Note: the PDK is modified. The flow below ran on IHP SG13G2 with a modified .lib file, in which the cells' delays, pin capacitances and power were randomly rescaled. The results are therefore not those of the original IHP SG13G2. The other PDK files (.lef, .gds, wire RC) are unchanged.

===== config.mk =====
export PLATFORM = ihp-sg13g2
export DESIGN_NAME = cmd_rx_capture
export DESIGN_NICKNAME = d
export VERILOG_FILES = /design/src/rtl/cmd_rx_capture.sv
export SDC_FILE = /design/constraint.sdc
export NUM_CORES = 1
export LEC_CHECK = 0
export CORE_MARGIN = 20
export CORE_UTILIZATION = 42
export CTS_CLUSTER_SIZE = 5
export DETAILED_ROUTE_END_ITERATION = 8
export DONT_BUFFER_PORTS = 1
export LIB_FILES = /design/modified/sg13g2_stdcell_typ_1p20V_25C.lib
export PLACE_DENSITY_LB_ADDON = 0.3
export SLEW_MARGIN = 0
export SYNTH_ARGS = -nofsm -noshare
export SYNTH_HDL_FRONTEND = slang
export SYNTH_SLANG_ARGS = --single-unit

===== constraint.sdc =====
create_clock -name clk -period 3.7 [get_ports clk]
set_input_delay 0.74 -clock clk [delete_from_list [all_inputs] [get_ports clk]]
set_output_delay 0.74 -clock clk [all_outputs]
set_load 0.005 [all_outputs]

===== src/rtl/cmd_rx_capture.sv =====
// GMII receive capture for command frames: strips preamble/SFD, filters on EtherType,
// checks FCS and writes frames into a two-bank RX memory published via valid/ack.
module cmd_rx_capture #(
  parameter logic [15:0] ETHERTYPE  = 16'h88B5,
  parameter int unsigned MIN_LEN    = 64,
  parameter int unsigned BANK_WORDS = 1024
) (
  input  logic        clk,
  input  logic        reset,
  input  logic        rx_dv,
  input  logic        rx_er,
  input  logic [7:0]  rxd,
  output logic        mem_we,
  output logic [10:0] mem_ad,
  output logic [8:0]  mem_din,
  output logic        frm_valid,
  output logic        frm_bank,
  output logic [10:0] frm_len,
  input  logic        frm_ack,
  output logic [15:0] crc_err_cnt,
  output logic [15:0] busy_drop_cnt
);

  typedef enum logic [1:0] {IDLE, PREAMBLE, DATA, DROP} state_t;

  localparam logic [31:0] CRC_RESIDUE = 32'hDEBB20E3;

  state_t      state, state_n;
  logic [10:0] idx, idx_n;
  logic [31:0] crc, crc_n;
  logic        et_hi_ok, et_hi_ok_n;
  logic        wr, publish, crc_inc, busy_inc;
  logic        wr_bank, rd_bank;
  logic [1:0]  full;
  logic [10:0] len [2];

  function automatic logic [31:0] crc_byte(input logic [31:0] c, input logic [7:0] d);
    logic [31:0] r;
    r = c;
    for (int unsigned i = 0; i < 8; i++)
      r = (r >> 1) ^ (((r[0] ^ d[i]) == 1'b1) ? 32'hEDB88320 : '0);
    return r;
  endfunction

  always_comb begin
    state_n    = state;
    idx_n      = idx;
    crc_n      = crc;
    et_hi_ok_n = et_hi_ok;
    wr         = 1'b0;
    publish    = 1'b0;
    crc_inc    = 1'b0;
    busy_inc   = 1'b0;
    case (state)
      IDLE: if (rx_dv) state_n = (rxd == 8'h55) ? PREAMBLE : DROP;
      PREAMBLE: begin
        if (!rx_dv) state_n = IDLE;
        else if (rxd == 8'hD5) begin
          if (full[wr_bank]) begin
            state_n  = DROP;
            busy_inc = 1'b1;
          end else begin
            state_n = DATA;
            idx_n   = '0;
            crc_n   = '1;
          end
        end else if (rxd != 8'h55) state_n = IDLE;
      end
      DATA: begin
        if (!rx_dv) begin
          state_n = IDLE;
          if (idx >= 11'(MIN_LEN) && crc == CRC_RESIDUE) publish = 1'b1;
          else crc_inc = 1'b1;
        end else if (rx_er || idx == 11'(BANK_WORDS)) begin
          state_n = DROP;
          crc_inc = 1'b1;
        end else begin
          wr    = 1'b1;
          idx_n = idx + 11'd1;
          crc_n = crc_byte(crc, rxd);
          if (idx == 11'd12) et_hi_ok_n = (rxd == ETHERTYPE[15:8]);
          // Both EtherType bytes are written; the frame is abandoned only after byte 13.
          if (idx == 11'd13 && !(et_hi_ok && rxd == ETHERTYPE[7:0])) state_n = DROP;
        end
      end
      DROP: if (!rx_dv) state_n = IDLE;
      default: state_n = IDLE;
    endcase
  end

  always_ff @(posedge clk) begin
    if (reset) begin
      state         <= IDLE;
      idx           <= '0;
      crc           <= '1;
      et_hi_ok      <= 1'b0;
      mem_we        <= 1'b0;
      mem_ad        <= '0;
      mem_din       <= '0;
      wr_bank       <= 1'b0;
      rd_bank       <= 1'b0;
      full          <= '0;
      len[0]        <= '0;
      len[1]        <= '0;
      crc_err_cnt   <= '0;
      busy_drop_cnt <= '0;
    end else begin
      state    <= state_n;
      idx      <= idx_n;
      crc      <= crc_n;
      et_hi_ok <= et_hi_ok_n;
      mem_we   <= wr;
      if (wr) begin
        mem_ad  <= {wr_bank, idx[9:0]};
        mem_din <= {idx == 11'd0, rxd};
      end
      // Publish and release always target different banks, so both may apply together.
      if (publish) begin
        full[wr_bank] <= 1'b1;
        len[wr_bank]  <= idx - 11'd4;
        wr_bank       <= ~wr_bank;
      end
      if (frm_ack && full[rd_bank]) begin
        full[rd_bank] <= 1'b0;
        rd_bank       <= ~rd_bank;
      end
      if (crc_inc && crc_err_cnt != '1) crc_err_cnt <= crc_err_cnt + 16'd1;
      if (busy_inc && busy_drop_cnt != '1) busy_drop_cnt <= busy_drop_cnt + 16'd1;
    end
  end

  assign frm_valid = full[rd_bank];
  assign frm_bank  = rd_bank;
  assign frm_len   = len[rd_bank];

endmodule


===== ihp-sg13g2_excerpts/config.mk =====
# Some lines of ihp-sg13g2/config.mk
# The design's config.mk overrides what is set with ?=.
export DONT_USE_CELLS += \
sg13g2_lgcp_1 \
sg13g2_sighold \
sg13g2_slgcp_1 \
sg13g2_dfrbp_2
export IO_PLACER_V ?= Metal2
export IO_PLACER_H ?= Metal3
export MIN_ROUTING_LAYER    ?= Metal2
export MAX_ROUTING_LAYER    ?= Metal5

===== ihp-sg13g2_excerpts/tech.lef =====
# Some lines of ihp-sg13g2/lef/sg13g2_tech.lef
LAYER Metal1
  TYPE ROUTING ;
  DIRECTION HORIZONTAL ;
  PITCH 0.42 ;
  WIDTH 0.16 ;
END Metal1
LAYER Metal2
  TYPE ROUTING ;
  DIRECTION VERTICAL ;
  PITCH 0.48 ;
  WIDTH 0.20 ;
END Metal2
LAYER Metal3
  TYPE ROUTING ;
  DIRECTION HORIZONTAL ;
  PITCH 0.42 ;
  WIDTH 0.20 ;
END Metal3
LAYER Metal4
  TYPE ROUTING ;
  DIRECTION VERTICAL ;
  PITCH 0.48 ;
  WIDTH 0.20 ;
END Metal4
LAYER Metal5
  TYPE ROUTING ;
  DIRECTION HORIZONTAL ;
  PITCH 0.42 ;
  WIDTH 0.20 ;
END Metal5
# Some lines of ihp-sg13g2/lef/sg13g2_stdcell.lef
SITE CoreSite
  CLASS CORE ;
  SIZE 0.48 BY 3.78 ;
END CoreSite

===== ihp-sg13g2_excerpts/setRC.tcl =====
# Some lines of ihp-sg13g2/setRC.tcl
# Resistance in kohm and capacitance in pF, per um of wire. Final timing uses extracted values instead.
set_layer_rc -layer Metal2 -resistance 2.53519E-03 -capacitance 1.69121E-04
set_layer_rc -layer Metal3 -resistance 1.54329E-03 -capacitance 1.82832E-04
set_layer_rc -layer Metal4 -resistance 6.31424E-04 -capacitance 1.66454E-04
set_layer_rc -layer Metal5 -resistance 6.84051E-04 -capacitance 8.57431E-05
set_wire_rc -signal -resistance 2.07259E-03 -capacitance 1.73072E-04
set_wire_rc -clock -resistance 2.48603E-03 -capacitance 1.44812E-04

===== ihp-sg13g2_excerpts/modified/cells.lib =====
/* modified .lib (not the original values) */
/* Excerpt of the modified library that the flow read. Cells: for some kinds of gate, the type with
   the most instances after synthesis (run 1). Some cells of the worst setup path after layout (run
   1) are included. Delay tables are given for some arcs of that path, cut to the rows and columns
   near its slews and loads. Where several tables fit an arc's edges, the slowest sets its delay;
   tables that set no delay on this path are left out. Further tables are examples, with their first
   few index points only. Everything else is left out. */
/* /design/modified/sg13g2_stdcell_typ_1p20V_25C.lib (modified) */
library (sg13g2_stdcell_typ_1p20V_25C) {
  delay_model : table_lookup;
  capacitive_load_unit (1,pf);
  leakage_power_unit : "1pW";
  time_unit : "1ns";
  voltage_unit : "1V";
  input_threshold_pct_fall : 50;
  input_threshold_pct_rise : 50;
  nom_voltage : 1.2;
  output_threshold_pct_fall : 50;
  output_threshold_pct_rise : 50;
  slew_lower_threshold_pct_fall : 20;
  slew_lower_threshold_pct_rise : 20;
  slew_upper_threshold_pct_fall : 80;
  slew_upper_threshold_pct_rise : 80;
  power_lut_template (POWER_7x7ds1) {
    variable_1 : input_transition_time;
    variable_2 : total_output_net_capacitance;
  }
  lu_table_template (TIMING_DELAY_7x7ds1) {
    variable_1 : input_net_transition;
    variable_2 : total_output_net_capacitance;
  }
  power_lut_template (passive_POWER_7x1ds1) {
    variable_1 : input_transition_time;
  }
  cell (sg13g2_a21oi_1) {
    area : 9.072;
    cell_leakage_power : 111.043;
    pin (Y) {
      direction : "output";
      function : "!((A1*A2)+B1)";
      max_capacitance : 0.3;
    }
    pin (A1) {
      direction : "input";
      capacitance : 0.00289336;
      rise_capacitance : 0.00286648;
      fall_capacitance : 0.00292024;
    }
    pin (A2) {
      direction : "input";
      capacitance : 0.00292751;
      rise_capacitance : 0.00297199;
      fall_capacitance : 0.00288303;
    }
    pin (B1) {
      direction : "input";
      capacitance : 0.00276316;
      rise_capacitance : 0.00283085;
      fall_capacitance : 0.00269548;
    }
  }
  cell (sg13g2_a221oi_1) {
    area : 14.5152;
    pin (Y) {
      direction : "output";
      function : "!((A1*A2)+(B1*B2)+C1)";
      max_capacitance : 0.3;
      timing () {
        related_pin : "C1";
        timing_sense : negative_unate;
        timing_type : combinational;
        when : "(A1 * !A2 * !B1 * !B2)";
        cell_fall (TIMING_DELAY_7x7ds1) {
          index_1 ("0.174, 0.3294, 0.6408");
          index_2 ("0.001, 0.0234");
          values ( \
            "0.0951374, 0.235828", \
            "0.121625, 0.314697", \
            "0.155878, 0.42964" \
          );
        }
      }
    }
    pin (A1) {
      direction : "input";
      capacitance : 0.00284789;
      rise_capacitance : 0.0028236;
      fall_capacitance : 0.00287218;
    }
    pin (A2) {
      direction : "input";
      capacitance : 0.00288237;
      rise_capacitance : 0.00292873;
      fall_capacitance : 0.00283602;
    }
    pin (B1) {
      direction : "input";
      capacitance : 0.00280755;
      rise_capacitance : 0.00279956;
      fall_capacitance : 0.00281554;
    }
    pin (B2) {
      direction : "input";
      capacitance : 0.00289977;
      rise_capacitance : 0.00296184;
      fall_capacitance : 0.0028377;
    }
    pin (C1) {
      direction : "input";
      capacitance : 0.00274166;
      rise_capacitance : 0.00281604;
      fall_capacitance : 0.00266729;
    }
  }
  cell (sg13g2_and3_1) {
    area : 12.7008;
    cell_leakage_power : 109.996;
    pin (X) {
      direction : "output";
      function : "(A*B*C)";
      max_capacitance : 0.3;
      timing () {
        related_pin : "A";
        timing_sense : positive_unate;
        timing_type : combinational;
        cell_rise (TIMING_DELAY_7x7ds1) {
          index_1 ("0.0186, 0.0966");
          index_2 ("0.001, 0.0234");
          values ( \
            "0.115972, 0.213505", \
            "0.156993, 0.255185" \
          );
        }
      }
    }
    pin (A) {
      direction : "input";
      capacitance : 0.00238358;
      rise_capacitance : 0.00237688;
      fall_capacitance : 0.00239026;
    }
    pin (B) {
      direction : "input";
      capacitance : 0.00236355;
      rise_capacitance : 0.00240314;
      fall_capacitance : 0.00232395;
    }
    pin (C) {
      direction : "input";
      capacitance : 0.00237113;
      rise_capacitance : 0.00242201;
      fall_capacitance : 0.00232025;
    }
  }
  cell (sg13g2_buf_1) {
    area : 7.2576;
    cell_leakage_power : 98.1821;
    pin (X) {
      direction : "output";
      function : "A";
      max_capacitance : 0.3;
      timing () {
        related_pin : "A";
        timing_sense : positive_unate;
        timing_type : combinational;
        cell_rise (TIMING_DELAY_7x7ds1) {
          index_1 ("0.0186, 0.0966");
          index_2 ("0.001, 0.0234");
          values ( \
            "0.0601381, 0.139531", \
            "0.100399, 0.180566" \
          );
        }
      }
    }
    pin (A) {
      direction : "input";
      capacitance : 0.00276134;
      rise_capacitance : 0.00279713;
      fall_capacitance : 0.00272554;
    }
  }
  cell (sg13g2_dfrbpq_1) {
    area : 48.9888;
    cell_leakage_power : 290.994;
    pin (Q) {
      direction : "output";
      function : "IQ";
      max_capacitance : 0.3;
      timing () {
        related_pin : "CLK";
        timing_sense : non_unate;
        timing_type : rising_edge;
        cell_rise (TIMING_DELAY_7x7ds1) {
          index_1 ("0.0186, 0.0966, 0.174");
          index_2 ("0.0234, 0.039, 0.0648");
          values ( \
            "0.303532, 0.362875, 0.461337", \
            "0.355792, 0.415294, 0.513265", \
            "0.390793, 0.450279, 0.548236" \
          );
        }
      }
    }
    pin (CLK) {
      direction : "input";
      capacitance : 0.00396064;
      rise_capacitance : 0.00424617;
      fall_capacitance : 0.00362752;
      internal_power () {
        rise_power (passive_POWER_7x1ds1) {
          index_1 ("0.0186, 0.0966, 0.174");
          values ( \
            "0.00751182, 0.00724914, 0.00726709" \
          );
        }
      }
    }
    pin (D) {
      direction : "input";
      capacitance : 0.00203006;
      rise_capacitance : 0.00201563;
      fall_capacitance : 0.0020445;
    }
    pin (RESET_B) {
      direction : "input";
      capacitance : 0.00727392;
      rise_capacitance : 0.00728812;
      fall_capacitance : 0.00726208;
    }
    ff (IQ,IQN) {
      clear : "RESET_B'";
      clocked_on : "CLK";
      next_state : "D";
    }
  }
  cell (sg13g2_inv_1) {
    area : 5.4432;
    cell_leakage_power : 45.3623;
    pin (Y) {
      direction : "output";
      function : "!(A)";
      max_capacitance : 0.3;
      timing () {
        related_pin : "A";
        timing_sense : negative_unate;
        timing_type : combinational;
        cell_rise (TIMING_DELAY_7x7ds1) {
          index_1 ("0.0186, 0.0966, 0.174");
          index_2 ("0.001, 0.0234, 0.039");
          values ( \
            "0.0304358, 0.125647, 0.189643", \
            "0.0589534, 0.188521, 0.255066", \
            "0.0731998, 0.238324, 0.312631" \
          );
        }
      }
    }
    pin (A) {
      direction : "input";
      capacitance : 0.00398576;
      rise_capacitance : 0.00405769;
      fall_capacitance : 0.00391384;
    }
  }
  cell (sg13g2_mux2_1) {
    area : 18.144;
    cell_leakage_power : 155.194;
    pin (X) {
      direction : "output";
      function : "(!S*A0)+(S*A1)";
      max_capacitance : 0.3;
      timing () {
        related_pin : "A0";
        timing_sense : positive_unate;
        timing_type : combinational;
        cell_rise (TIMING_DELAY_7x7ds1) {
          index_1 ("0.0186, 0.0966, 0.174");
          index_2 ("0.001, 0.0234");
          values ( \
            "0.126753, 0.240055", \
            "0.18373, 0.297566", \
            "0.222503, 0.337772" \
          );
        }
      }
    }
    pin (A0) {
      direction : "input";
      capacitance : 0.00372594;
      rise_capacitance : 0.00378283;
      fall_capacitance : 0.00366903;
    }
    pin (A1) {
      direction : "input";
      capacitance : 0.00386538;
      rise_capacitance : 0.00392205;
      fall_capacitance : 0.00380871;
    }
    pin (S) {
      direction : "input";
      capacitance : 0.00676742;
      rise_capacitance : 0.00682943;
      fall_capacitance : 0.0067054;
    }
  }
  cell (sg13g2_nand2_1) {
    area : 7.2576;
    cell_leakage_power : 62.5591;
    pin (Y) {
      direction : "output";
      function : "!(A*B)";
      max_capacitance : 0.3;
      timing () {
        related_pin : "A";
        timing_sense : negative_unate;
        timing_type : combinational;
        cell_rise (TIMING_DELAY_7x7ds1) {
          index_1 ("0.0186, 0.0966, 0.174");
          index_2 ("0.001, 0.0234");
          values ( \
            "0.0447545, 0.171115", \
            "0.0861, 0.255141", \
            "0.106733, 0.321717" \
          );
        }
      }
      internal_power () {
        related_pin : "B";
        rise_power (POWER_7x7ds1) {
          index_1 ("0.0186, 0.0966, 0.174");
          index_2 ("0.001, 0.0234, 0.039");
          values ( \
            "0.00172634, 0.00185691, 0.00183506", \
            "0.00159133, 0.00173643, 0.00174103", \
            "0.00169429, 0.00168186, 0.0017147" \
          );
        }
      }
    }
    pin (A) {
      direction : "input";
      capacitance : 0.00366513;
      rise_capacitance : 0.0037181;
      fall_capacitance : 0.00361216;
    }
    pin (B) {
      direction : "input";
      capacitance : 0.00378221;
      rise_capacitance : 0.00393196;
      fall_capacitance : 0.00363245;
    }
  }
  cell (sg13g2_nor2_1) {
    area : 7.2576;
    cell_leakage_power : 63.8511;
    pin (Y) {
      direction : "output";
      function : "!(A+B)";
      max_capacitance : 0.3;
    }
    pin (A) {
      direction : "input";
      capacitance : 0.00346638;
      rise_capacitance : 0.00343389;
      fall_capacitance : 0.00349887;
    }
    pin (B) {
      direction : "input";
      capacitance : 0.00332773;
      rise_capacitance : 0.00341176;
      fall_capacitance : 0.00324369;
    }
  }
  cell (sg13g2_nor4_1) {
    area : 10.8864;
    pin (Y) {
      direction : "output";
      function : "!(A+B+C+D)";
      max_capacitance : 0.3;
      timing () {
        related_pin : "B";
        timing_sense : negative_unate;
        timing_type : combinational;
        cell_rise (TIMING_DELAY_7x7ds1) {
          index_1 ("0.3294, 0.6408");
          index_2 ("0.001, 0.0234");
          values ( \
            "0.239953, 0.632682", \
            "0.280174, 0.729961" \
          );
        }
      }
    }
    pin (A) {
      direction : "input";
      capacitance : 0.00340489;
      rise_capacitance : 0.00336574;
      fall_capacitance : 0.00344404;
    }
    pin (B) {
      direction : "input";
      capacitance : 0.00342342;
      rise_capacitance : 0.00341301;
      fall_capacitance : 0.00343382;
    }
    pin (C) {
      direction : "input";
      capacitance : 0.00338846;
      rise_capacitance : 0.00340423;
      fall_capacitance : 0.00337267;
    }
    pin (D) {
      direction : "input";
      capacitance : 0.00322915;
      rise_capacitance : 0.00333388;
      fall_capacitance : 0.00312443;
    }
  }
  cell (sg13g2_o21ai_1) {
    area : 9.072;
    cell_leakage_power : 93.7136;
    pin (Y) {
      direction : "output";
      function : "!((A1+A2)*B1)";
      max_capacitance : 0.3;
      timing () {
        related_pin : "A1";
        timing_sense : negative_unate;
        timing_type : combinational;
        cell_rise (TIMING_DELAY_7x7ds1) {
          index_1 ("0.0186, 0.0966, 0.174");
          index_2 ("0.001, 0.0234, 0.039");
          values ( \
            "0.10561, 0.353331, 0.522955", \
            "0.15065, 0.404531, 0.574602", \
            "0.179937, 0.448349, 0.619042" \
          );
        }
      }
    }
    pin (A1) {
      direction : "input";
      capacitance : 0.00367499;
      rise_capacitance : 0.00377596;
      fall_capacitance : 0.00357402;
    }
    pin (A2) {
      direction : "input";
      capacitance : 0.00364125;
      rise_capacitance : 0.00384502;
      fall_capacitance : 0.00343749;
    }
    pin (B1) {
      direction : "input";
      capacitance : 0.0034985;
      rise_capacitance : 0.00359659;
      fall_capacitance : 0.00340041;
    }
  }
  cell (sg13g2_or2_1) {
    area : 9.072;
    cell_leakage_power : 64.3412;
    pin (X) {
      direction : "output";
      function : "(A+B)";
      max_capacitance : 0.3;
      timing () {
        related_pin : "A";
        timing_sense : positive_unate;
        timing_type : combinational;
        cell_rise (TIMING_DELAY_7x7ds1) {
          index_1 ("0.0186, 0.0966, 0.174");
          index_2 ("0.001, 0.0234, 0.039");
          values ( \
            "0.0687674, 0.149256, 0.202244", \
            "0.114107, 0.195234, 0.248287", \
            "0.143346, 0.225534, 0.278537" \
          );
        }
      }
    }
    pin (A) {
      direction : "input";
      capacitance : 0.00239469;
      rise_capacitance : 0.00238552;
      fall_capacitance : 0.00240384;
    }
    pin (B) {
      direction : "input";
      capacitance : 0.00222821;
      rise_capacitance : 0.00227849;
      fall_capacitance : 0.00217791;
    }
  }
  cell (sg13g2_tiehi) {
    area : 7.2576;
    cell_leakage_power : 40.6463;
    pin (L_HI) {
      direction : "output";
      function : "1";
    }
  }
  cell (sg13g2_xnor2_1) {
    area : 14.5152;
    cell_leakage_power : 103.227;
    pin (Y) {
      direction : "output";
      function : "!(A^B)";
      max_capacitance : 0.3;
      timing () {
        related_pin : "A";
        timing_sense : non_unate;
        timing_type : combinational;
        cell_rise (TIMING_DELAY_7x7ds1) {
          index_1 ("0.3294, 0.6408, 1.263");
          index_2 ("0.0234, 0.039");
          values ( \
            "0.570338, 0.757405", \
            "0.722771, 0.93902", \
            "0.940775, 1.21139" \
          );
        }
        cell_fall (TIMING_DELAY_7x7ds1) {
          index_1 ("0.6408, 1.263");
          index_2 ("0.001, 0.0234, 0.039");
          values ( \
            "0.300379, 0.671592, 0.849391", \
            "0.379519, 0.907436, 1.139" \
          );
        }
      }
      timing () {
        related_pin : "B";
        timing_sense : non_unate;
        timing_type : combinational;
        cell_rise (TIMING_DELAY_7x7ds1) {
          index_1 ("0.0966, 0.174");
          index_2 ("0.001, 0.0234, 0.039");
          values ( \
            "0.145597, 0.41731, 0.591614", \
            "0.179851, 0.483459, 0.659633" \
          );
        }
      }
      internal_power () {
        related_pin : "B";
        rise_power (POWER_7x7ds1) {
          index_1 ("0.0186, 0.0966, 0.174");
          index_2 ("0.001, 0.0234, 0.039");
          values ( \
            "0.00644327, 0.0064165, 0.00627032", \
            "0.00617015, 0.00629785, 0.00626682", \
            "0.00617467, 0.00630914, 0.0062646" \
          );
        }
      }
    }
    pin (A) {
      direction : "input";
      capacitance : 0.00758942;
      rise_capacitance : 0.00763422;
      fall_capacitance : 0.00754461;
    }
    pin (B) {
      direction : "input";
      capacitance : 0.00686922;
      rise_capacitance : 0.00689797;
      fall_capacitance : 0.00684046;
    }
  }
}

Results with the modified .lib:
-- After elaboration in Yosys (flattened, before gate mapping)
Memory sizes are Yosys's and may differ from the RTL's. A register that Yosys moved wholly into a read port is not among the register bits.
Cells that the tools add are included.
- register bits: 103
- bits in writable memories: 22
- bits of input ports: 13
- output and inout port bits: 66
- logic and storage cells: 150
- memories: 1
- $add $sub $neg: 4
- magnitude comparators: 5
- equal/unequal tests: 23
- muxes and demuxes: 66
- bitwise gates (word level): 22
- reduce and logical (&&, ||, !) cells: 17
- memory list (name ; words ; bits a word ; read ports ; clocked after memory_dff ; write ports ; line ; RTL):
    len ; 2 ; 11 ; 1 ; 1 ; 2 ; 35 ; logic [10:0] len [2];
- operators with widths (kind ; count):
    32-bit two-way mux ; 13
    31-bit by 32-bit bitwise XOR with 32-bit output ; 8
    11-bit two-way mux ; 6
    32-bit one-hot mux with 2 select lines ; 1
    16-bit by 1-bit adder with 16-bit output (second input constant) ; 2
    32-bit equality test (second input constant) ; 1
    16-bit inequality test (second input constant) ; 2
    1-bit two-way mux ; 30
    8-bit equality test (second input constant) ; 3
    2-bit two-way mux ; 12
    11-bit by 4-bit equality test with 1-bit output (second input constant) ; 2
    11-bit one-hot mux with 2 select lines ; 1
    2-bit inequality test (second input constant) ; 7
    11-bit by 1-bit adder with 11-bit output (second input constant) ; 1
    11-bit equality test (second input constant) ; 1
    11-bit by 7-bit greater-or-equal comparator with 1-bit output (second input constant) ; 1
    11-bit logical NOT ; 1
    11-bit OR reduction ; 1
    11-bit by 3-bit subtractor with 11-bit output (second input constant) ; 1
    8-bit by 7-bit equality test with 1-bit output (second input constant) ; 1
    1-bit logical AND ; 8
    4-bit inequality test (second input constant) ; 2
    8-bit by 7-bit inequality test with 1-bit output (second input constant) ; 1
    2-bit one-hot mux with 4 select lines ; 1
    16 further kinds ; 30

-- Logic depth before layout (Yosys ltp)
Gate-level depths: netlist (run 1).
- depth in word-level cells: 27
- depth in mapped cells: 9
- depth with buffers taken out: 6

-- Worst setup path before layout (run 1)
OpenSTA, ideal clock, no wires.
- path type: input port to flip-flop
- from: in rxd[0]
- to: reg crc[19]
- arrival time: 3.765 ns
- slack: -0.300 ns
- stages on the path: 6
- path through: xnor2_1 -> xor2_1 -> xnor2_1 -> xnor2_1 -> nor4_1 -> a221oi_1
- word-level cells in the longest chain between the ends: 15
- elaborated cells on any way between the ends: 18
- classes of those cells: eq/ne (2); mux (5); bitwise (10); reduce/logical (1)
- RTL lines (what ; line ; RTL):
    from (decl) ; 12 ; input logic [7:0] rxd,
    1-bit bitwise XOR ; 41 ; r = (r >> 1) ^ (((r[0] ^ d[i]) == 1'b1) ? 32'hEDB88320 : '0);
    32-bit two-way mux ; 41 ;
    31-bit by 32-bit bitwise XOR with 32-bit output (6 in a row) ; 41 ;
    1-bit bitwise XOR ; 41 ;
    32-bit two-way mux ; 41 ;
    31-bit by 32-bit bitwise XOR with 32-bit output (2 in a row) ; 41 ;
    32-bit two-way mux ; 74 ; end else if (rx_er || idx == 11'(BANK_WORDS)) begin
    32-bit two-way mux ; 70 ; if (!rx_dv) begin
    32-bit one-hot mux with 2 select lines ; 54 ; case (state)
    to (signal assigned) ; 110 ; crc <= crc_n;
    to (decl) ; 30 ; logic [31:0] crc, crc_n;
Several ways; a longest one is shown, not always the timed one. The select of a mux whose other input is x is not followed.
A chain may end at the register's enable or synchronous reset.

-- Worst setup path in the final report (run 1)
- from: reg crc[6]
- to: reg crc[19]
- word-level cells in the longest chain between the ends: 13
- RTL lines (what ; line):
    31-bit by 32-bit bitwise XOR with 32-bit output (6 in a row) ; 41
    1-bit bitwise XOR ; 41
    32-bit two-way mux ; 41
    31-bit by 32-bit bitwise XOR with 32-bit output (2 in a row) ; 41
    32-bit two-way mux ; 74
    32-bit two-way mux ; 70
    32-bit one-hot mux with 2 select lines ; 54
Every way passes these cells. The select of a mux whose other input is x is not followed.

-- Use of the excerpt's cells after synthesis (run 1)
- cells by type (library cell ; count ; total area (sq um)):
    dfrbpq_1 ; 126 ; 6172.6
    nand2_1 ; 104 ; 754.8
    xnor2_1 ; 81 ; 1175.7
    nor2_1 ; 70 ; 508.0
    a21oi_1 ; 69 ; 626.0
    buf_1 ; 49 ; 355.6
    inv_1 ; 35 ; 190.5
    o21ai_1 ; 33 ; 299.4
    mux2_1 ; 20 ; 362.9
    nor4_1 ; 16 ; 174.2
    or2_1 ; 10 ; 90.7
    and3_1 ; 8 ; 101.6
    a221oi_1 ; 6 ; 87.1
    tiehi ; 1 ; 7.3
    other types (14) ; 152 ; 1600.1
    all cells ; 780 ; 12506.4

-- Slew, load and delay along the final worst setup path (run 1)
Loads are pin plus wire capacitance. Wire resistance can move a delay away from a plain table lookup.
- path type: flip-flop to flip-flop
- launch clock arrival: 0.4926 ns
- arcs (library cell ; timing arc ; edges ; wire delay to the input (ns) ; input transition (ns) ; fanout ; output load (pF) ; arc delay (ns) ; arrival at the output (ns)):
    dfrbpq_1 ; CLK -> Q ; rise -> rise ; 0.0000 ; 0.0327 ; 3 ; 0.0280 ; 0.3300 ; 0.8226
    xnor2_1 ; B -> Y ; rise -> rise ; 0.0006 ; 0.1632 ; 2 ; 0.0116 ; 0.3168 ; 1.1399
    xor2_1 ; A -> X ; rise -> rise ; 0.0001 ; 0.2760 ; 4 ; 0.0446 ; 0.7959 ; 1.9359
    xnor2_1 ; A -> Y ; rise -> rise ; 0.0009 ; 0.7635 ; 4 ; 0.0348 ; 0.9314 ; 2.8682
    xnor2_1 ; A -> Y ; rise -> fall ; 0.0002 ; 0.7702 ; 2 ; 0.0087 ; 0.4552 ; 3.3236
    nor4_1 ; B -> Y ; fall -> rise ; 0.0001 ; 0.3719 ; 1 ; 0.0053 ; 0.3225 ; 3.6462
    a221oi_1 ; C1 -> Y ; rise -> fall ; 0.0001 ; 0.2375 ; 1 ; 0.0024 ; 0.1163 ; 3.7625
- arrival time: 3.7625 ns
- data required time: 3.9455 ns
- slack: 0.1830 ns

Results with the modified .lib:
==> results of run 1 <==
cells by family (layout without fill, tap and decap cells):
| group | Yosys count | after routing | synth area share |
|---|---|---|---|
| multiplexers | 20 | 20 | 0.0290 |
| AO/OA/AOI/OAI | 124 | 124 | 0.0963 |
| buffers and inverters | 84 | 145 | 0.0437 |
| flip-flops | 126 | 126 | 0.494 |
| other | 1 | 126 | 0.000580 |
| AND/OR/NAND/NOR | 330 | 330 | 0.227 |
| XOR/XNOR | 95 | 95 | 0.110 |
Yosys cell counts:
| cell | count |
|---|---|
| a221oi_1 | 6 |
| nor2b_1 | 11 |
| or2_1 | 10 |
| buf_1 | 49 |
| or3_1 | 6 |
| and2_1 | 8 |
| nand2_1 | 104 |
| tiehi | 1 |
| nor3_1 | 36 |
| a21o_1 | 10 |
| a22oi_1 | 6 |
| nor4_1 | 16 |
| or4_1 | 2 |
| nand3_1 | 21 |
| mux2_1 | 20 |
| nor2_2 | 1 |
| o21ai_1 | 33 |
| nand2b_1 | 13 |
| nor2_1 | 70 |
| nand3b_1 | 1 |
| a21oi_1 | 69 |
| and3_1 | 8 |
| xnor2_1 | 81 |
| dfrbpq_1 | 126 |
| and4_1 | 5 |
| nand4_1 | 18 |
| xor2_1 | 14 |
| inv_1 | 35 |
power by group:
group          internal, W  switching (W)
Clock              0.00124       0.000616
Combinational    0.0000474       0.000109
Sequential         0.00123     0.00000639
path summary, 6_finish.rpt:
| path | start | end |
|---|---|---|
| worst min register to register | len[1][2]$_SDFFCE_PN0P_ | len[1][2]$_SDFFCE_PN0P_ |
| worst max-delay path | crc[6]$_SDFFE_PP1P_ | crc[19]$_SDFFE_PP1P_ |
| worst min-delay path | reset | busy_drop_cnt[9]$_SDFFE_PP0P_ |
| worst max register to register | crc[6]$_SDFFE_PP1P_ | crc[19]$_SDFFE_PP1P_ |
stage by stage:
stage	total power, W	hold WS (ps)	worst slack, ps	setup TNS (ps)	instance area, um2
2_1_floorplan	0.00137	436	-286	-792	13400
3_3_place_gp	0.00140	456	38.7	0	13500
3_5_place_dp	0.00140	468	-46.3	-46.3	13500
4_1_cts	0.00327	334	199	0	15000
5_1_grt	0.00336	315	9.23	0	15000
6_report	0.00325	331	183	0	15000
flip-flops by register name (all words and copies together), names as in the netlist, 2 cells and up, named ones only:
| signal | cells |
|---|---|
| mem_din | 9 |
| full | 2 |
| busy_drop_cnt | 16 |
| idx | 11 |
| state | 2 |
| mem_ad | 11 |
| len | 22 |
| crc | 32 |
| crc_err_cnt | 16 |
layout make-up:
cell class,instances,share of cell area
flip-flops and latches,126,0.411
multi-input cells,569,0.385
inverters,35,0.0127
repair buffers,59,0.0287
clock inverters,2,0.000726
tie cells,126,0.0610
clock buffers,49,0.100
critical path: stages, from the launching register on:
cell      delay [ps]
dfrbpq_1         330
xnor2_1          320
xor2_1           800
xnor2_1          930
xnor2_1          460
nor4_1           320
a221oi_1         120
metal layers:
layer   global-route usage  routed length [um]
Metal2               0.170               12200
Metal3               0.128               11700
Metal5                   0                   0
Metal4            0.000888                 571
==> results.py, run 1 <==
metrics = {
    "sta": {
        "drv_fanout": 1,
        "skew_ps": 19.8,
        "rsz0062_at_grt": "false",
        "relSlewSlack": 0.533,
        "hold_viol_final": 0,
        "fmax_mhz": 284,
        "layout_min_cycle_time_ps": 3520,
        "tightest_slew_ps": 1170,
        "finalSetupViolCount": 0,
        "final-max-slew-violation-count": 0,
        "fin_crit_sh": 0.951,
    },
    "floorplan": {
        "die_y_um": 213,
        "die-area_um2": 45200,
        "tap_cells": 0,
        "fp.dieW_um": 213,
        "rows": 44,
        "start_util": 0.436,
        "fp.coreArea_um2": 28700,
        "io_pins": 79,
    },
    "clocking": {
        "clockRootBuffer": "buf_8",
        "cts_buffer_depth": 3,
        "cts_tree": "done",
        "postCtsSetupRepairBufs": 0,
        "clkTransAtPathRegs_ps": 30,
        "clk_latency_ps": 510,
        "cts_made_buffers": 49,
        "htreeDepth": 5,
        "cts.sinks": 126,
        "holdBufCountCts": 0,
        "cts_resized": 0,
    },
    "layout": {
        "drive_gt1_frac": 0.0528,
        "n_antenna_cell": 0,
        "final_cells": 966,
        "multi_input_area_um2": 5780,
        "fillCellCount": 1632,
        "final_util": 0.523,
        "final_cell_mix": "126 x dfrbpq_1, 126 x tiehi, 104 x nand2_1",
        "nets": 979,
        "syn_to_final_growth_pct": 20.0,
        "seq_area_um2": 6170,
    },
    "run_status": {
        "outcome": "complete, but fails checks",
        "failed_checks": "max-fanout violations",
    },
    "drt": {
        "initialDrtViolationCount": 221,
        "ant_nets": 0,
        "route.detailed.wl_per_inst_um": 25.4,
        "drc": 0,
        "dr.pass1.iters": 6,
        "totalWireLength_um": 24500,
        "vias_per_cell": 5.76,
        "vias": 5562,
    },
    "placement": {
        "portBuffers": 0,
        "hpwlAfterDp_um": 18100,
        "dp.cells": 915,
        "gp_congestion": 0.522,
    },
    "logic_synthesis": {
        "netlist_area_um2": 12500,
        "yosys.area.top_type_share": 0.494,
        "ys_seq_area_frac": 0.494,
        "synth_largest_area_cell": "dfrbpq_1",
        "ys_top_cells_by_area": "dfrbpq_1 49%, xnor2_1 9.4%, nand2_1 6.0%",
        "synthCells": 780,
        "syn_area_per_cell_um2": 16.0,
        "synth-warning-count": 1,
        "ys_ff_latch": 126,
        "ys_types": 28,
    },
    "worst_hold_path": {
        "holdPathStages": 1,
        "hp-class": "input port to flop",
    },
    "critical_path": {
        "critPathKind": "flop to flop",
        "r2r_setup_slack_ps": 180,
        "worstPathArrival_ps": 3760,
        "startpoint_type": "flop",
        "cp_max_fo": 4,
        "worst_setup_path_end_kind": "flop",
        "reg2reg_depth": 6,
        "worst_ep_required_time_ps": 3950,
    },
    "global_route": {
        "grt.total_usage": 0.0737,
        "grt_pass1_vias": 5735,
        "grt_antenna_before_repair": 0,
        "grt_remaining_overflow": 0,
        "grt_max_degree": 98,
        "grt_pass1_wl_um": 38300,
    },
    "power": {
        "irDropWorstVdd_mv": 2.73,
        "leakage_nw": 653,
        "power_density_nw_per_um2": 216,
    },
    "job": {
        "cap_violations": 0,
    },
}
Power figures use the tool's default switching activity.
==> run 2: changes to the inputs <==
--- a/config.mk
+++ b/config.mk
@@ -11,7 +11,7 @@
 export DETAILED_ROUTE_END_ITERATION = 8
 export DONT_BUFFER_PORTS = 1
 export LIB_FILES = /design/modified/sg13g2_stdcell_typ_1p20V_25C.lib
-export PLACE_DENSITY_LB_ADDON = 0.3
+export PLACE_DENSITY = 0.63
 export SLEW_MARGIN = 0
 export SYNTH_ARGS = -nofsm -noshare
 export SYNTH_HDL_FRONTEND = slang
Results with the modified .lib:
==> run 2 against run 1 <==
  * The flow still finishes with violations (max-fanout violations)
  * Clock-buffer cell count did not move
  * Via count rose by 0.54%
  * Non-clock buffer count rose by 4
  * Die area did not move
  * Global-route usage rose by 0.056 points
  * Critical path type unchanged
  * Critical endpoint unchanged
  * Largest cell class unchanged
  * Highest routed layer unchanged
==> results.py, run 2 (synthesized netlist as in run 1, its figures left out) <==
metrics = {
    "run_status": {
        "outcome": "complete, but fails checks",
        "failed_checks": "max-fanout violations",
    },
    "global_route": {
        "grt_max_degree": 98,
        "grt_pass1_wl_um": 38600,
        "grt_pass1_vias": 5811,
        "grt.total_usage": 0.0743,
        "grt_remaining_overflow": 0,
        "grt_antenna_before_repair": 0,
    },
    "job": {
        "cap_violations": 0,
    },
    "critical_path": {
        "crit_path_frequent_cell": "xnor2_1",
        "cp_top_family": "XOR/XNOR gates",
        "r2r_setup_slack_ps": 300,
        "worst_setup_path_end_kind": "flop",
        "path_cells": "xnor2_1 -> xor2_1 -> xnor2_1 -> xnor2_1 -> nor4_1 -> a221oi_1",
        "startpoint_type": "flop",
        "critPathBufInv": 0,
        "cp_slowest_cell": "xnor2_1",
        "reg2reg_depth": 6,
        "cp_max_fo": 4,
        "critPathKind": "flop to flop",
        "worst_ep_required_time_ps": 3960,
        "cpPeakStageDelay_ps": 910,
        "r2r-start": "crc[6]$_SDFFE_PP1P_",
        "worstPathArrival_ps": 3660,
        "r2r-end": "crc[19]$_SDFFE_PP1P_",
    },
    "clocking": {
        "cts_tree": "done",
        "cts_buffer_depth": 3,
        "clk_latency_ps": 510,
        "holdBufCountCts": 0,
        "cts_resized": 0,
        "cts.sinks": 126,
        "postCtsSetupRepairBufs": 0,
        "clockRootBuffer": "buf_8",
        "cts_made_buffers": 49,
        "htreeDepth": 5,
        "clkTransAtPathRegs_ps": 30,
    },
    "layout": {
        "largest_reg_flops": 32,
        "fillCellCount": 1629,
        "drive_gt1_frac": 0.0536,
        "n_antenna_cell": 0,
        "postLayoutCellArea_um2": 15000,
        "largest_register": "crc",
        "final_cell_mix": "126 x dfrbpq_1, 126 x tiehi, 104 x nand2_1",
        "syn_to_final_growth_pct": 20.2,
        "biggestRegsByFlops": "crc x32, len x22",
        "nets": 983,
    },
    "floorplan": {
        "start_util": 0.436,
        "fp.coreArea_um2": 28700,
        "die-area_um2": 45200,
        "io_pins": 79,
        "fp.dieW_um": 213,
        "rows": 44,
        "tap_cells": 0,
        "die_y_um": 213,
    },
    "sta": {
        "layout_min_cycle_time_ps": 3400,
        "fin_crit_sh": 0.920,
        "rsz0062_at_grt": "false",
        "skew_ps": 19.0,
        "tightest_slew_ps": 1200,
        "fmax_mhz": 294,
        "drv_fanout": 1,
        "final-max-slew-violation-count": 0,
        "relSlewSlack": 0.521,
        "finalSetupViolCount": 0,
        "hold_viol_final": 0,
        "finalSetupTns_ps": 0,
    },
    "power": {
        "p_switching_w": 0.000738,
        "p_clk_frac": 0.573,
        "p_seq_frac": 0.379,
        "power_density_nw_per_um2": 216,
        "p_sw_frac": 0.227,
        "leakage_nw": 651,
        "p_int_w": 0.00252,
        "combinationalPowerShare": 0.048,
        "irDropWorstVdd_mv": 10.6,
    },
    "placement": {
        "hpwlAfterDp_um": 18100,
        "portBuffers": 0,
        "gp_congestion": 0.521,
        "placed_area_um2": 13500,
    },
    "worst_hold_path": {
        "hp-class": "input port to flop",
        "holdPathStages": 1,
        "min_to": "crc_err_cnt[1]$_SDFFE_PP0P_",
        "hold_path.startpoint": "reset",
    },
    "drt": {
        "vias": 5592,
        "drc": 0,
        "ant_nets": 0,
        "dr.pass1.iters": 4,
        "initialDrtViolationCount": 244,
        "vias_per_cell": 5.76,
        "route.detailed.wl_per_inst_um": 25.3,
        "totalWireLength_um": 24600,
    },
}
run 2: layer usage:
layer   wire (um)  part of all wire  GRT usage  vias up
Metal5          0                 0          0        -
Metal4        374             0.015   0.000296        0
Metal3      11500              0.47      0.124       76
Metal2      12700              0.52      0.179     2522
Metal1          -                 -          -     2994
run 2: worst reg2reg max path, stage delays in order (launching register included):
cell and delay [ps]:
dfrbpq_1 300, xnor2_1 330, xor2_1 740, xnor2_1 910
xnor2_1 450, nor4_1 300, a221oi_1 110
run 2: how the worst max path moves through the flow:
stage | end | slack (ps) | from | cells after the start
6_report | crc[19]$_SDFFE_PP1P_ | 300 | crc[6]$_SDFFE_PP1P_ | 6
3_3_place_gp | crc[19]$_SDFFE_PP1P_ | 110 | rxd[6] | 6
2_1_floorplan | crc[19]$_SDFFE_PP1P_ | -290 | rxd[0] | 6
4_1_cts | crc[19]$_SDFFE_PP1P_ | 400 | crc[6]$_SDFFE_PP1P_ | 6
3_5_place_dp | crc[19]$_SDFFE_PP1P_ | 30 | rxd[6] | 6
5_1_grt | crc[26]$_SDFFE_PP1P_ | 80 | crc[2]$_SDFFE_PP1P_ | 6
run 2: layout make-up:
| type | count | area, um2 | area share |
|---|---|---|---|
| clock buffer | 49 | 1500 | 0.100 |
| clock inverter | 2 | 10.9 | 0.000724 |
| inverter | 35 | 191 | 0.0127 |
| multi-input combinational | 569 | 5780 | 0.385 |
| sequential | 126 | 6170 | 0.411 |
| tie | 126 | 914 | 0.0608 |
| timing repair buffer | 63 | 461 | 0.0307 |
run 2: metrics by stage:
stage	setup WS (ps)	utilization	total power, W	cells	hold slack [ps]
6_report	297	0.525	0.00325	970	330
5_1_grt	77.8	0.525	0.00337	970	324
4_1_cts	402	0.525	0.00327	970	328
3_5_place_dp	30.7	0.472	0.00140	919	465
3_3_place_gp	108	0.472	0.00140	919	459
2_1_floorplan	-286	-	0.00137	905	436
run 2: power by group through the flow:
stage / sequential [W] / clock [W] / combinational (W)
5_1_grt: 0.00123 / 0.00196 / 0.000173
3_3_place_gp: 0.00125 / 0 / 0.000152
2_1_floorplan: 0.00124 / 0 / 0.000130
6_report: 0.00123 / 0.00186 / 0.000157
4_1_cts: 0.00123 / 0.00189 / 0.000153
3_5_place_dp: 0.00125 / 0 / 0.000152
